**src/rtl/bpu_update_arb_pkg.sv**
```systemverilog
// Shared types for the BPU update arbiter: update payload and grant encoding.
package bpu_update_arb_pkg;

  // Training/update payload presented to the BPU.
  typedef struct packed {
    logic [31:0] pc;
    logic [31:0] target;
    logic        taken;
    logic        btb_update;
    logic        bht_update;
    logic        lpht_update;
    logic        flush;
  } bpu_update_t;

  localparam int BPU_UPD_W = $bits(bpu_update_t);

  // Which requester owns the update port this cycle.
  typedef enum logic [1:0] {
    ARB_IDLE      = 2'd0,
    ARB_BE        = 2'd1,
    ARB_FE        = 2'd2,
    ARB_FE_FORCED = 2'd3
  } bpu_arb_grant_e;

  // True when the grant pops the front-correction queue.
  function automatic logic is_front_grant(input bpu_arb_grant_e g);
    return (g == ARB_FE) || (g == ARB_FE_FORCED);
  endfunction

endpackage

```
**src/rtl/bpu_upd_fifo.sv**
```systemverilog
// Small circular queue for front-end corrections.
// A clear empties the queue by snapping the read pointer to the write pointer.
module bpu_upd_fifo #(
  parameter int DEPTH = 2,
  parameter int WIDTH = 8
) (
  input  logic                       clk,
  input  logic                       rst_n,
  input  logic                       push_i,
  input  logic                       pop_i,
  input  logic                       clear_i,
  input  logic [WIDTH-1:0]           data_i,
  output logic [WIDTH-1:0]           data_o,
  output logic [$clog2(DEPTH):0]     count_o,
  output logic                       full_o,
  output logic                       empty_o
);

  localparam int PTR_W = $clog2(DEPTH);

  logic [WIDTH-1:0] mem_q [DEPTH];
  logic [PTR_W-1:0] rd_ptr_q, rd_ptr_d;
  logic [PTR_W-1:0] wr_ptr_q, wr_ptr_d;
  logic [PTR_W:0]   count_q,  count_d;

  // Pointer and occupancy update; clear wins over push/pop.
  always_comb begin
    rd_ptr_d = rd_ptr_q;
    wr_ptr_d = wr_ptr_q;
    count_d  = count_q;
    if (clear_i) begin
      rd_ptr_d = wr_ptr_q;
      count_d  = '0;
    end else begin
      if (push_i) wr_ptr_d = wr_ptr_q + PTR_W'(1);
      if (pop_i)  rd_ptr_d = rd_ptr_q + PTR_W'(1);
      case ({push_i, pop_i})
        2'b10:   count_d = count_q + (PTR_W+1)'(1);
        2'b01:   count_d = count_q - (PTR_W+1)'(1);
        default: count_d = count_q;
      endcase
    end
  end

  // Pointer/count state, cleared asynchronously.
  always_ff @(posedge clk or negedge rst_n) begin
    if (!rst_n) begin
      rd_ptr_q <= '0;
      wr_ptr_q <= '0;
      count_q  <= '0;
    end else begin
      rd_ptr_q <= rd_ptr_d;
      wr_ptr_q <= wr_ptr_d;
      count_q  <= count_d;
    end
  end

  // Entry storage; contents need no reset because count gates visibility.
  always_ff @(posedge clk) begin
    if (push_i && !clear_i) mem_q[wr_ptr_q] <= data_i;
  end

  assign data_o  = mem_q[rd_ptr_q];
  assign count_o = count_q;
  assign full_o  = (count_q == (PTR_W+1)'(DEPTH));
  assign empty_o = (count_q == '0);

endmodule

```
**src/rtl/bpu_update_arb.sv**
```systemverilog
// Arbiter for the single BPU update port: backend resolution updates have
// priority over queued front-end corrections, with a starvation guard.
// Optional counters enabled by defining BPU_ARB_PERF_EN.
module bpu_update_arb
  import bpu_update_arb_pkg::*;
#(
  parameter int FE_DEPTH     = 2,
  parameter int STARVE_LIMIT = 4
) (
  input  logic        clk,
  input  logic        rst_n,
  input  logic        fe_valid_i,
  input  bpu_update_t fe_update_i,
  output logic        fe_ready_o,
  input  logic        be_valid_i,
  input  bpu_update_t be_update_i,
  output logic        be_ready_o,
  input  logic        be_flush_i,
`ifdef BPU_ARB_PERF_EN
  output logic [31:0] perf_fe_drop_o,
  output logic [31:0] perf_starve_o,
`endif
  output bpu_update_t update_o,
  output logic        update_valid_o
);

  localparam int CNT_W    = $clog2(FE_DEPTH) + 1;
  localparam int STARVE_W = $clog2(STARVE_LIMIT + 1);

  logic                 fifo_push, fifo_pop, fifo_full, fifo_empty;
  logic [BPU_UPD_W-1:0] fifo_head;
  logic [CNT_W-1:0]     fifo_count;

  bpu_arb_grant_e       grant_raw, grant;
  logic [STARVE_W-1:0]  starve_cnt_q, starve_cnt_d;
  bpu_update_t          update_q, update_d;
  logic                 update_valid_q, update_valid_d;

  assign fe_ready_o = ~fifo_full;
  assign fifo_push  = fe_valid_i & fe_ready_o & ~be_flush_i;
  assign fifo_pop   = is_front_grant(grant);

  bpu_upd_fifo #(
    .DEPTH (FE_DEPTH),
    .WIDTH (BPU_UPD_W)
  ) u_fifo (
    .clk     (clk),
    .rst_n   (rst_n),
    .push_i  (fifo_push),
    .pop_i   (fifo_pop),
    .clear_i (be_flush_i),
    .data_i  (fe_update_i),
    .data_o  (fifo_head),
    .count_o (fifo_count),
    .full_o  (fifo_full),
    .empty_o (fifo_empty)
  );

  // Grant selection; a redirect cancels any front pop, handing the slot to the backend if it is asking.
  always_comb begin
    grant_raw = ARB_IDLE;
    if ((starve_cnt_q == STARVE_W'(STARVE_LIMIT)) && !fifo_empty) grant_raw = ARB_FE_FORCED;
    else if (be_valid_i)                                         grant_raw = ARB_BE;
    else if (!fifo_empty)                                        grant_raw = ARB_FE;
    grant = grant_raw;
    if (be_flush_i && is_front_grant(grant_raw)) grant = be_valid_i ? ARB_BE : ARB_IDLE;
  end

  assign be_ready_o = (grant == ARB_BE);

  // Next output payload and starvation count.
  always_comb begin
    update_d       = update_q;
    update_valid_d = 1'b0;
    case (grant)
      ARB_BE: begin
        update_valid_d = 1'b1;
        update_d       = be_update_i;
      end
      ARB_FE, ARB_FE_FORCED: begin
        update_valid_d = 1'b1;
        update_d       = bpu_update_t'(fifo_head);
      end
      default: ;
    endcase
    starve_cnt_d = starve_cnt_q;
    if (be_flush_i || (fifo_count == '0) || is_front_grant(grant)) starve_cnt_d = '0;
    else if ((grant == ARB_BE) && (starve_cnt_q != STARVE_W'(STARVE_LIMIT)))
      starve_cnt_d = starve_cnt_q + STARVE_W'(1);
  end

  // Output register and starvation counter.
  always_ff @(posedge clk or negedge rst_n) begin
    if (!rst_n) begin
      update_q       <= '0;
      update_valid_q <= 1'b0;
      starve_cnt_q   <= '0;
    end else begin
      update_q       <= update_d;
      update_valid_q <= update_valid_d;
      starve_cnt_q   <= starve_cnt_d;
    end
  end

  assign update_o       = update_q;
  assign update_valid_o = update_valid_q;

`ifdef BPU_ARB_PERF_EN
  logic [31:0] perf_fe_drop_q, perf_fe_drop_d;
  logic [31:0] perf_starve_q,  perf_starve_d;

  // Drops count every queued entry plus the front request presented in the redirect cycle.
  always_comb begin
    perf_fe_drop_d = perf_fe_drop_q;
    perf_starve_d  = perf_starve_q;
    if (be_flush_i) perf_fe_drop_d = perf_fe_drop_q + 32'(fifo_count) + 32'(fe_valid_i);
    if (grant == ARB_FE_FORCED) perf_starve_d = perf_starve_q + 32'd1;
  end

  // Performance counter state.
  always_ff @(posedge clk or negedge rst_n) begin
    if (!rst_n) begin
      perf_fe_drop_q <= '0;
      perf_starve_q  <= '0;
    end else begin
      perf_fe_drop_q <= perf_fe_drop_d;
      perf_starve_q  <= perf_starve_d;
    end
  end

  assign perf_fe_drop_o = perf_fe_drop_q;
  assign perf_starve_o  = perf_starve_q;
`endif

endmodule

```
**config.mk**
```make
export PLATFORM = asap7
export DESIGN_NAME = bpu_update_arb
export DESIGN_NICKNAME = d
export VERILOG_FILES = /design/src/rtl/bpu_update_arb_pkg.sv /design/src/rtl/bpu_upd_fifo.sv /design/src/rtl/bpu_update_arb.sv
export SDC_FILE = /design/constraint.sdc
export NUM_CORES = 1
export LEC_CHECK = 0
export ABC_AREA = 1
export BUFFER_PORTS_ARGS = -buffer_cell BUFx2_ASAP7_75t_R
export CAP_MARGIN = 20
export CORE_MARGIN = 1
export CORE_UTILIZATION = 55
export CORNER = TC
export CTS_CLUSTER_DIAMETER = 50
export DETAILED_ROUTE_END_ITERATION = 10
export GPL_TIMING_DRIVEN = 0
export PLACE_DENSITY = 0.9
export SETUP_SLACK_MARGIN = 20.0
export SLEW_MARGIN = 0
export SYNTH_ARGS = -nofsm -noshare
export SYNTH_HDL_FRONTEND = slang
export SYNTH_HIERARCHICAL = 1
export SYNTH_MINIMUM_KEEP_SIZE = 0
export SYNTH_SLANG_ARGS = --single-unit
```
**constraint.sdc**
```tcl
# times in ps, capacitances in fF
create_clock -name clk -period 380 [get_ports clk]
set_clock_uncertainty 20 [all_clocks]
set_input_delay 114 -clock clk [delete_from_list [all_inputs] [get_ports clk]]
set_output_delay 114 -clock clk [all_outputs]
set_load 10 [all_outputs]
```
==> results.sh, run 1 <==
export IMPL_track_usage_pct=11.59
export IMPL_min_path_type="in -> async"
export IMPL_port_buffers=213
export IMPL_routed_via_density=6.608
export IMPL_final_nets=1802
export IMPL_final_common_cell="BUFx2"
export IMPL_wl_um=3667
export IMPL_clock_sinks=215
export IMPL_multi_input_area_um2=81.66
export IMPL_r2r_end="u_fifo/mem_q[0][38]"
export IMPL_setup_violations_final=2
export IMPL_synth_distinct_cells=26
export IMPL_cp_max_fo=2
export IMPL_switching_share_pct=41.05
export IMPL_synth_warnings=33
export IMPL_syn_area_per_cell_um2=0.1283
export IMPL_core_um2=303.3
export IMPL_grt_pass1_vias=11690
export IMPL_ir_worst_vdd_uv=4160
export IMPL_drive_gt1_share_pct=23.88
export IMPL_layout_setup_ws_ps=-58.04
export IMPL_violations="negative setup slack"
export IMPL_syn_inst=1325
export IMPL_power_frac_seq_pct=40.9
export IMPL_clk_latency_ps=96
export IMPL_cts_tree="done"
export IMPL_rsz0062_at_grt="true"
export IMPL_first_pass_iters=4
export IMPL_period_needed_ps=438.0
export IMPL_p_switching_w=0.001437
export IMPL_die_w_um=19.58
export IMPL_r2r_start="u_fifo/count_o[0]"
export IMPL_diodes=0
export IMPL_io_pins=215
export IMPL_yosysSeqAreaShare_pct=40.84
export IMPL_pwr_share_clk_pct=16.7
export IMPL_overflow=0
export IMPL_worst_r2r_cell_count=10
export IMPL_cts_made_buffers=26
export IMPL_clock_path_buffers=3
export IMPL_dp_cells=1743
export IMPL_wl_per_cell_um=2.029
export IMPL_final_cells=1807
export IMPL_p_leak_nw=158.3
export IMPL_syn_area_um2=170.0
export IMPL_drtAntennaViolNets=0
export IMPL_routed_via_count=11940
export IMPL_status="complete, but fails checks"
export IMPL_area_growth_pct=19.37
export IMPL_final_cell_mix="BUFx2 (219), INVx1 (213), OAI21x1 (211)"
export IMPL_place_ws_ps=-59.30
export IMPL_min_period_over_period_pct=115.3
export IMPL_grt_max_degree=30
export IMPL_htree_levels=1
export IMPL_die_h_um=19.58
export IMPL_std_cell_rows=64
export IMPL_dpl_hpwl_um=2767
export IMPL_start_util_pct=56.06
export IMPL_maxCapViolations=0
export IMPL_die_area_um2=383.4
export IMPL_ff_latch_area_um2=69.43
export IMPL_clk_pin_slew_ps=16
export IMPL_dr_first_iter_drc_count=216
export IMPL_combPwrFrac_pct=42.4
export IMPL_slew_viol_final=0
export IMPL_crit_path_start="u_fifo/count_o[0]"
export IMPL_holdWs_ps=13.31
export IMPL_hold_viol=0
export IMPL_clock_fmax_ghz=2.283
export IMPL_worstSetupPathType="reg -> out"
export IMPL_grt_first_pass_wirelength_um=5813
export IMPL_tightest_slew_ps=78.03
export IMPL_arrival_ps=304
export IMPL_gp_congestion=0.5690
export IMPL_required_ps=246
export IMPL_crit_path_start_kind="register"
export IMPL_r2r_slack_ps=47
export IMPL_fillers=1526
export IMPL_synth_seq_cells=215
export IMPL_cts_root_buf="BUFx4"
export IMPL_p_int_w=0.002064
export IMPL_critPathCaptureType="output port"
export IMPL_p_per_area_nw_per_um2=17250
export IMPL_post_route_drc_count=0
export IMPL_slew_limit_headroom_pct=75.62
[worst max-delay path by stage]
stage	slack, ps	endpoint
finish	-58	be_ready_o
global route	-73	be_ready_o
CTS	-60	be_ready_o
detailed placement	-59	be_ready_o
global placement	-56	be_ready_o
floorplan	15	be_ready_o
[state kept, by name (all words and copies together), names as in the netlist]
name / cells
u_fifo/wr_ptr_q: 1
u_fifo/mem_q: 138
starve_cnt_q: 3
u_fifo/rd_ptr_q: 1
update_o: 69
update_valid_o: 1
u_fifo/count_o: 2
[kinds of logic (layout without fill, tap and decap cells)]
family | Yosys count | count (layout) | share of synthesized area (%)
buffers and inverters | 310 | 589 | 11.09
flip-flops | 215 | 215 | 40.84
AND/OR/NAND/NOR | 367 | 367 | 19.56
other | 2 | 77 | 0.05145
XOR/XNOR | 6 | 6 | 0.5660
AO/OA/AOI/OAI | 425 | 425 | 27.90
[per-stage QoR]
step                      power [W]  util (%)  instance area (um2)  TNS (ps)
after CTS                  0.003487     66.61                202.0    -59.79
after global placement     0.002868     63.61                192.9    -72.27
after detailed placement   0.002899     63.83                193.6    -88.81
final                      0.003501     66.92                203.0    -59.35
after floorplan            0.002630         -                173.6         0
after global routing       0.003607     66.92                203.0    -85.82
[layer usage]
| metal | global-route usage, % | wire, um |
|---|---|---|
| M6 | 0 | 0 |
| M3 | 23.70 | 1765 |
| M2 | 27.00 | 1358 |
| M7 | 0 | 0 |
| M5 | 2.859 | 145 |
| M4 | 2.972 | 397 |
[cell usage after synthesis]
| master | n | area (um2) |
|---|---|---|
| NAND2x2 | 13 | 1.895 |
| XNOR2x2 | 3 | 0.4811 |
| OAI21x1 | 211 | 24.61 |
| OA21x2 | 1 | 0.1021 |
| BUFx2 | 45 | 3.281 |
| XOR2x2 | 3 | 0.4811 |
| NOR2x1 | 145 | 12.68 |
| NAND2x1 | 201 | 17.58 |
| NAND3x1 | 3 | 0.4811 |
| BUFx6f | 8 | 1.166 |
| TIEHIx1 | 2 | 0.08748 |
| AND3x4 | 1 | 0.2041 |
| NOR2x2 | 1 | 0.1458 |
| INVx4 | 1 | 0.08748 |
| BUFx12f | 6 | 1.575 |
| AND2x2 | 2 | 0.1750 |
| AND3x1 | 1 | 0.08748 |
| DFFASRHQNx1 | 77 | 29.19 |
| AOI21x1 | 140 | 16.33 |
| BUFx3 | 18 | 1.575 |
| DFFHQNx1 | 138 | 40.24 |
| INVx3 | 1 | 0.07290 |
| INVx1 | 215 | 9.404 |
| INVx2 | 3 | 0.1750 |
| BUFx4f | 13 | 1.516 |
| AO21x1 | 73 | 6.386 |
[critical path, stage by stage (launching register included)]
cell         delay (ps)
DFFASRHQNx1          65
AND2x2               28
INVx2                11
NAND2x2              13
BUFx6f               22
BUFx12f              18
AO21x2               24
BUFx6f               23
[repair_timing]
item,CTS,global route
endpoints found under the setup margin,2,43
hold buffers,1,0
pin swaps,3,1
endpoints found under the hold margin,12,0
gates resized for setup,10,40
setup buffers,11,4
gates cloned,0,0
[layout make-up]
class                   instances  share of cell area (%)
inverters                     220                   4.828
repair buffers                231                   9.009
tie cells                      77                   1.659
multi-input cells             798                   40.24
well taps                     128                   1.839
clock buffers                  48                   3.499
flip-flops and latches        215                   34.21
plain buffers                  90                   4.720
[power by group through the flow]
stage / clock network (W) / logic (W) / registers (W)
floorplan: 0 / 0.00121 / 0.00142
global placement: 0 / 0.00142 / 0.00144
detailed placement: 0 / 0.00144 / 0.00145
CTS: 0.000588 / 0.00147 / 0.00143
global route: 0.000610 / 0.00155 / 0.00145
finish: 0.000586 / 0.00149 / 0.00143
(Power assumes the default switching activity.)
==> inputs of run 2 (changes only) <==
Settings changed: ABC_AREA 1 to unset, PLACE_DENSITY 0.9 to 0.91.
==> run 2 against run 1 <==
Net effect: the flow still finishes with violations (negative setup slack); combinational power is 21% lower; setup slack got worse by 6.2 ps; non-clock buffer count decreased by 9; global-route usage increased by 0.28 points; critical endpoint unchanged; largest cell class unchanged.
==> results.sh, run 2 <==
export IMPL_status="complete, but fails checks"
export IMPL_violations="negative setup slack"
export IMPL_arrival_ps=310
export IMPL_track_usage_pct=11.87
export IMPL_maxCapViolations=0
export IMPL_clock_sinks=215
export IMPL_worstSetupPathType="reg -> out"
export IMPL_die_w_um=18.87
export IMPL_crit_path_start="u_fifo/count_o[1]"
export IMPL_drive_gt1_share_pct=36.80
export IMPL_dpl_hpwl_um=2612
export IMPL_htree_levels=1
export IMPL_min_path_type="in -> reg"
export IMPL_p_leak_nw=148.3
export IMPL_port_buffers=213
export IMPL_setup_violations_final=1
export IMPL_place_area_um2=179.5
export IMPL_crit_path_start_kind="register"
export IMPL_final_area_um2=187.6
export IMPL_yosysSeqAreaShare_pct=44.36
export IMPL_clk_pin_slew_ps=16
export IMPL_core_um2=281.1
export IMPL_p_per_area_nw_per_um2=15970
export IMPL_yosysTopAreaCell="DFFHQNx1"
export IMPL_tightest_slew_ps=148.5
export IMPL_final_common_cell="BUFx2"
export IMPL_place_ws_ps=-100.3
export IMPL_required_ps=246
export IMPL_grt_max_degree=43
export IMPL_ir_worst_vdd_uv=5833
export IMPL_final_cells=1654
export IMPL_std_cell_rows=62
export IMPL_final_cell_mix="BUFx2 (262), NOR2x1 (207), INVx1 (149)"
export IMPL_r2r_start="u_fifo/count_o[1]"
export IMPL_area_growth_pct=19.86
export IMPL_cts_root_buf="BUFx4"
export IMPL_post_route_drc_count=0
export IMPL_clk_latency_ps=97
export IMPL_synth_simple_gate_area_share_pct=20.83
export IMPL_synth_compound_area_share_pct=24.12
export IMPL_layout_setup_ws_ps=-64.26
export IMPL_hold_viol=0
export IMPL_grt_pass1_vias=11150
export IMPL_die_h_um=18.87
export IMPL_gp_congestion=0.5501
export IMPL_hold_path_startpoint="be_update_i[49]"
export IMPL_first_pass_iters=4
export IMPL_synth_common_cells="NOR2x1 (207), INVx1 (150), DFFHQNx1 (138), AO21x2 (109), AO21x1 (100)"
export IMPL_r2r_slack_ps=30
export IMPL_syn_area_per_cell_um2=0.1323
export IMPL_start_util_pct=55.68
export IMPL_synthArstFlopShare_pct=35.81
export IMPL_ys_flop_type="DFFHQNx1"
export IMPL_largest_reg_flops=138
export IMPL_synth_top_area_share_pct=25.71
export IMPL_power_w=0.002996
export IMPL_synth_xor_area_share_pct=0.4098
export IMPL_diodes=0
export IMPL_dp_cells=1596
export IMPL_cts_made_buffers=26
export IMPL_syn_inst=1183
export IMPL_period_needed_ps=444.3
export IMPL_slew_viol_final=0
export IMPL_synthTopCellsByArea="DFFHQNx1 (26%), DFFASRHQNx1 (19%), NOR2x1 (12%)"
export IMPL_wl_per_cell_um=2.168
export IMPL_yosysMostFrequentCell="NOR2x1"
export IMPL_synth_fa_ha_area_share_pct=0
export IMPL_dr_first_iter_drc_count=323
export IMPL_worst_r2r_cell_count=8
export IMPL_routed_via_density=7.120
export IMPL_io_pins=215
export IMPL_rsz0062_at_grt="true"
export IMPL_regMostFlops="u_fifo/mem_q"
export IMPL_die_area_um2=356.1
export IMPL_syn_area_um2=156.5
export IMPL_synth_distinct_cells=30
export IMPL_wl_um=3586
export IMPL_cts_tree="done"
export IMPL_clock_fmax_ghz=2.251
export IMPL_final_nets=1653
export IMPL_slew_limit_headroom_pct=53.58
export IMPL_grt_first_pass_wirelength_um=5564
export IMPL_synth_seq_cells=215
export IMPL_worstHoldPathCells=2
export IMPL_drtAntennaViolNets=0
export IMPL_critPathCaptureType="output port"
export IMPL_hold_path_end="update_o[49]"
export IMPL_min_period_over_period_pct=116.9
export IMPL_clock_path_buffers=3
export IMPL_synth_comb_area_leader="compound AO/OA/AOI/OAI gates"
export IMPL_cp_max_fo=3
export IMPL_r2r_end="u_fifo/count_o[0]"
export IMPL_synth_warnings=33
export IMPL_overflow=0
export IMPL_routed_via_count=11780
-- run 2: logic make-up (layout without fill, tap and decap cells) --
group / Yosys count / after routing
simple gates: 368 / 368
buf+inv: 240 / 512
other cells: 2 / 77
xor+xnor: 4 / 4
flops: 215 / 215
compound gates: 354 / 354
-- run 2: area by class of cell --
class | count | area (um2)
Buffer | 88 | 9.390
Tie cell | 77 | 3.368
Fill cell | 1382 | 93.52
Timing Repair Buffer | 224 | 17.35
Inverter | 152 | 6.721
Multi-Input combinational cell | 726 | 71.12
Clock buffer | 48 | 6.619
Tap cell | 124 | 3.616
Sequential cell | 215 | 69.43
-- run 2: repair_timing --
action / CTS / global route
gates cloned: 0 / 0
hold buffers: 0 / 1
setup buffers: 7 / 2
endpoints found under the setup margin: 2 / 20
endpoints found under the hold margin: 0 / 1
resized for setup: 11 / 18
pin swaps: 2 / 2
-- run 2: stage by stage --
| step | TNS, ps | hold WS (ps) | utilization (%) |
|---|---|---|---|
| 2_1_floorplan | 0 | 49.02 | - |
| 3_3_place_gp | -111.4 | 51.00 | 63.68 |
| 3_5_place_dp | -110.3 | 50.72 | 63.84 |
| 4_1_cts | -66.03 | 7.040 | 66.55 |
| 5_1_grt | -81.43 | 9.605 | 66.74 |
| 6_report | -64.26 | 16.81 | 66.74 |
-- run 2: per-layer routing --
layer / GRT usage, % / routed length, um
M2: 26.56 / 1223
M3: 24.59 / 1741
M4: 2.703 / 423
M5: 4.080 / 198
M6: 0 / 0
M7: 0 / 0
-- run 2: how the worst max path moves through the flow --
stage	end	cells after the start
floorplan	be_ready_o	4
global placement	be_ready_o	6
detailed placement	be_ready_o	6
CTS	be_ready_o	6
global route	be_ready_o	6
finish	be_ready_o	6
-- run 2: worst max-delay path, cell delays in order (launching register included) --
cell	delay [ps]
DFFASRHQNx1	68
AND2x4	30
NOR2x2	11
AND4x2	42
NOR2x2	16
BUFx6f	23
BUFx12f	19
-- run 2: where the power goes --
group	leakage [nW]	switching (W)	internal, W
clock	8.53	0.000233	0.000316
combinational	94.8	0.000580	0.000604
sequential	45.0	0.000198	0.00106
==> inputs of run 3 (changes only) <==
--- a/constraint.sdc
+++ b/constraint.sdc
@@ -5,2 +5,2 @@
 set_output_delay 114 -clock clk [all_outputs]
-set_load 10 [all_outputs]
+set_load 2 [all_outputs]
==> run 3 against run 2 <==
Net effect: the run still ends with negative setup slack unresolved; clock power about the same; count of clock-buffer cells in the layout did not move; sequential share of layout area is 0.072 points higher; die area unchanged; register-to-register slack about the same; setup slack better by 4.5 ps; via count decreased by 0.34%; first-iteration DRC count down 2.5%; highest routed layer unchanged; global-route usage about the same; design area fell by 0.19%; sequential power is essentially flat.
==> results.sh, run 3 (same netlist as run 2, synthesis figures left out) <==
export IMPL_final_nets=1653
export IMPL_crit_buf_inv=2
export IMPL_crit_path_max_incr_delay_ps=68
export IMPL_die_w_um=18.87
export IMPL_regMostFlops="u_fifo/mem_q"
export IMPL_arrival_ps=306
export IMPL_slew_viol_final=0
export IMPL_first_pass_iters=6
export IMPL_die_area_um2=356.1
export IMPL_slew_limit_headroom_pct=52.17
export IMPL_ff_latch_area_um2=69.43
export IMPL_port_buffers=213
export IMPL_clock_fmax_ghz=2.274
export IMPL_min_path_type="in -> reg"
export IMPL_routed_via_count=11740
export IMPL_clk_latency_ps=97
export IMPL_period_needed_ps=439.7
export IMPL_tightest_slew_ps=153.1
export IMPL_worstHoldPathCells=2
export IMPL_worst_r2r_cell_count=8
export IMPL_drive_gt1_share_pct=36.80
export IMPL_clk_pin_slew_ps=16
export IMPL_routed_via_density=7.096
export IMPL_start_util_pct=55.68
export IMPL_core_um2=281.1
export IMPL_layout_setup_ws_ps=-59.74
export IMPL_grt_max_degree=43
export IMPL_maxCapViolations=0
export IMPL_std_cell_rows=62
export IMPL_grt_pass1_vias=11150
export IMPL_dpl_hpwl_um=2612
export IMPL_ir_worst_vdd_uv=5633
export IMPL_tns_ps=-59.74
export IMPL_cts_tree="done"
export IMPL_wl_per_cell_um=2.163
export IMPL_critPathCaptureType="output port"
export IMPL_fillers=1388
export IMPL_grt_first_pass_wirelength_um=5566
export IMPL_cp_top_family="simple AND/OR/NAND/NOR gates"
export IMPL_p_per_area_nw_per_um2=15310
export IMPL_wl_um=3578
export IMPL_critical_path_cell_count=6
export IMPL_final_cell_mix="BUFx2 (279), NOR2x1 (207), INVx1 (149)"
export IMPL_min_period_over_period_pct=115.7
export IMPL_setup_violations_final=1
export IMPL_gp_congestion=0.5501
export IMPL_clock_sinks=215
export IMPL_dr_first_iter_drc_count=315
export IMPL_cp_max_fo=3
export IMPL_p_leak_nw=147.5
export IMPL_drtAntennaViolNets=0
export IMPL_post_route_drc_count=0
export IMPL_crit_path_start_kind="register"
export IMPL_final_common_cell="BUFx2"
export IMPL_hold_viol=0
export IMPL_multi_input_area_um2=71.12
export IMPL_diodes=0
export IMPL_status="complete, but fails checks"
export IMPL_clock_path_buffers=3
export IMPL_area_growth_pct=19.63
export IMPL_holdWs_ps=16.53
export IMPL_largest_reg_flops=138
export IMPL_required_ps=246
export IMPL_overflow=0
export IMPL_cts_root_buf="BUFx4"
export IMPL_crit_chain="AND2x4 > NOR2x2 > AND4x2 > NOR2x2 > BUFx6f > BUFx6f"
export IMPL_violations="negative setup slack"
export IMPL_htree_levels=1
export IMPL_cts_made_buffers=26
export IMPL_io_pins=215
export IMPL_cpMaxStageDelayCell="DFFASRHQNx1"
export IMPL_power_w=0.002866
export IMPL_worstSetupPathType="reg -> out"
export IMPL_rsz0062_at_grt="true"
export IMPL_track_usage_pct=11.87
export IMPL_die_h_um=18.87
## run 3: changes by cell type in the layout (fill, tap and decap cells not counted)
| cell | previous run | this run |
|---|---|---|
| BUFx12f | 13 | 12 |
| BUFx2 | 262 | 279 |
| BUFx3 | 44 | 27 |
| BUFx6f | 6 | 7 |
## run 3: metrics by stage
stage          setup slack, ps  cell area (um2)  instances  utilization [%]
2_1_floorplan            20.41            159.9       1258                -
3_3_place_gp            -87.75            179.0       1595            63.68
3_5_place_dp            -85.94            179.5       1596            63.84
4_1_cts                 -61.26            187.0       1651            66.51
5_1_grt                 -69.88            187.3       1654            66.61
6_report                -59.74            187.3       1654            66.61
## run 3: metal layers
| layer | GRT usage, % | wire length (um) | up-vias | part of all wire [%] |
|---|---|---|---|---|
| M3 | 24.66 | 1745 | 890 | 49 |
| M1 | - | - | 4480 | - |
| M7 | 0 | 0 | - | 0 |
| M6 | 0 | 0 | 0 | 0 |
| M2 | 26.62 | 1230 | 6197 | 34 |
| M5 | 4.023 | 195 | 0 | 5.4 |
| M4 | 2.626 | 407 | 170 | 11 |
## run 3: layout make-up
type	instances	share of cell area (%)
plain buffers	88	5.014
clock buffers	48	3.535
inverters	152	3.590
multi-input cells	726	37.98
flip-flops and latches	215	37.08
well taps	124	1.931
tie cells	77	1.799
repair buffers	224	9.071
## run 3: power by group
part | internal (W) | switching [W] | total, W | leakage [nW]
clock | 0.000316 | 0.000234 | 0.000550 | 8.53
combinational | 0.000599 | 0.000455 | 0.00105 | 94.0
sequential | 0.00106 | 0.000198 | 0.00126 | 45.0
## run 3: path summary, 6_finish.rpt
path	start	endpoint	slack, ps
setup reg to reg	u_fifo/count_o[1]	u_fifo/count_o[0]	29
setup / recovery	u_fifo/count_o[1]	be_ready_o	-60
hold reg to reg	u_fifo/mem_q[0][48]	u_fifo/mem_q[0][48]	52
hold / removal	be_update_i[39]	update_o[39]	17
max in group asynchronous	rst_n	update_o[32]	210
min in group asynchronous	rst_n	update_o[62]	17
## run 3: repair_timing
action	in CTS	in global routing
setup buffers	7	2
gates cloned	0	0
setup endpoints to repair	2	3
resized for setup	9	1
endpoints found under the hold margin	0	1
hold buffers	0	1
pin swaps	2	2
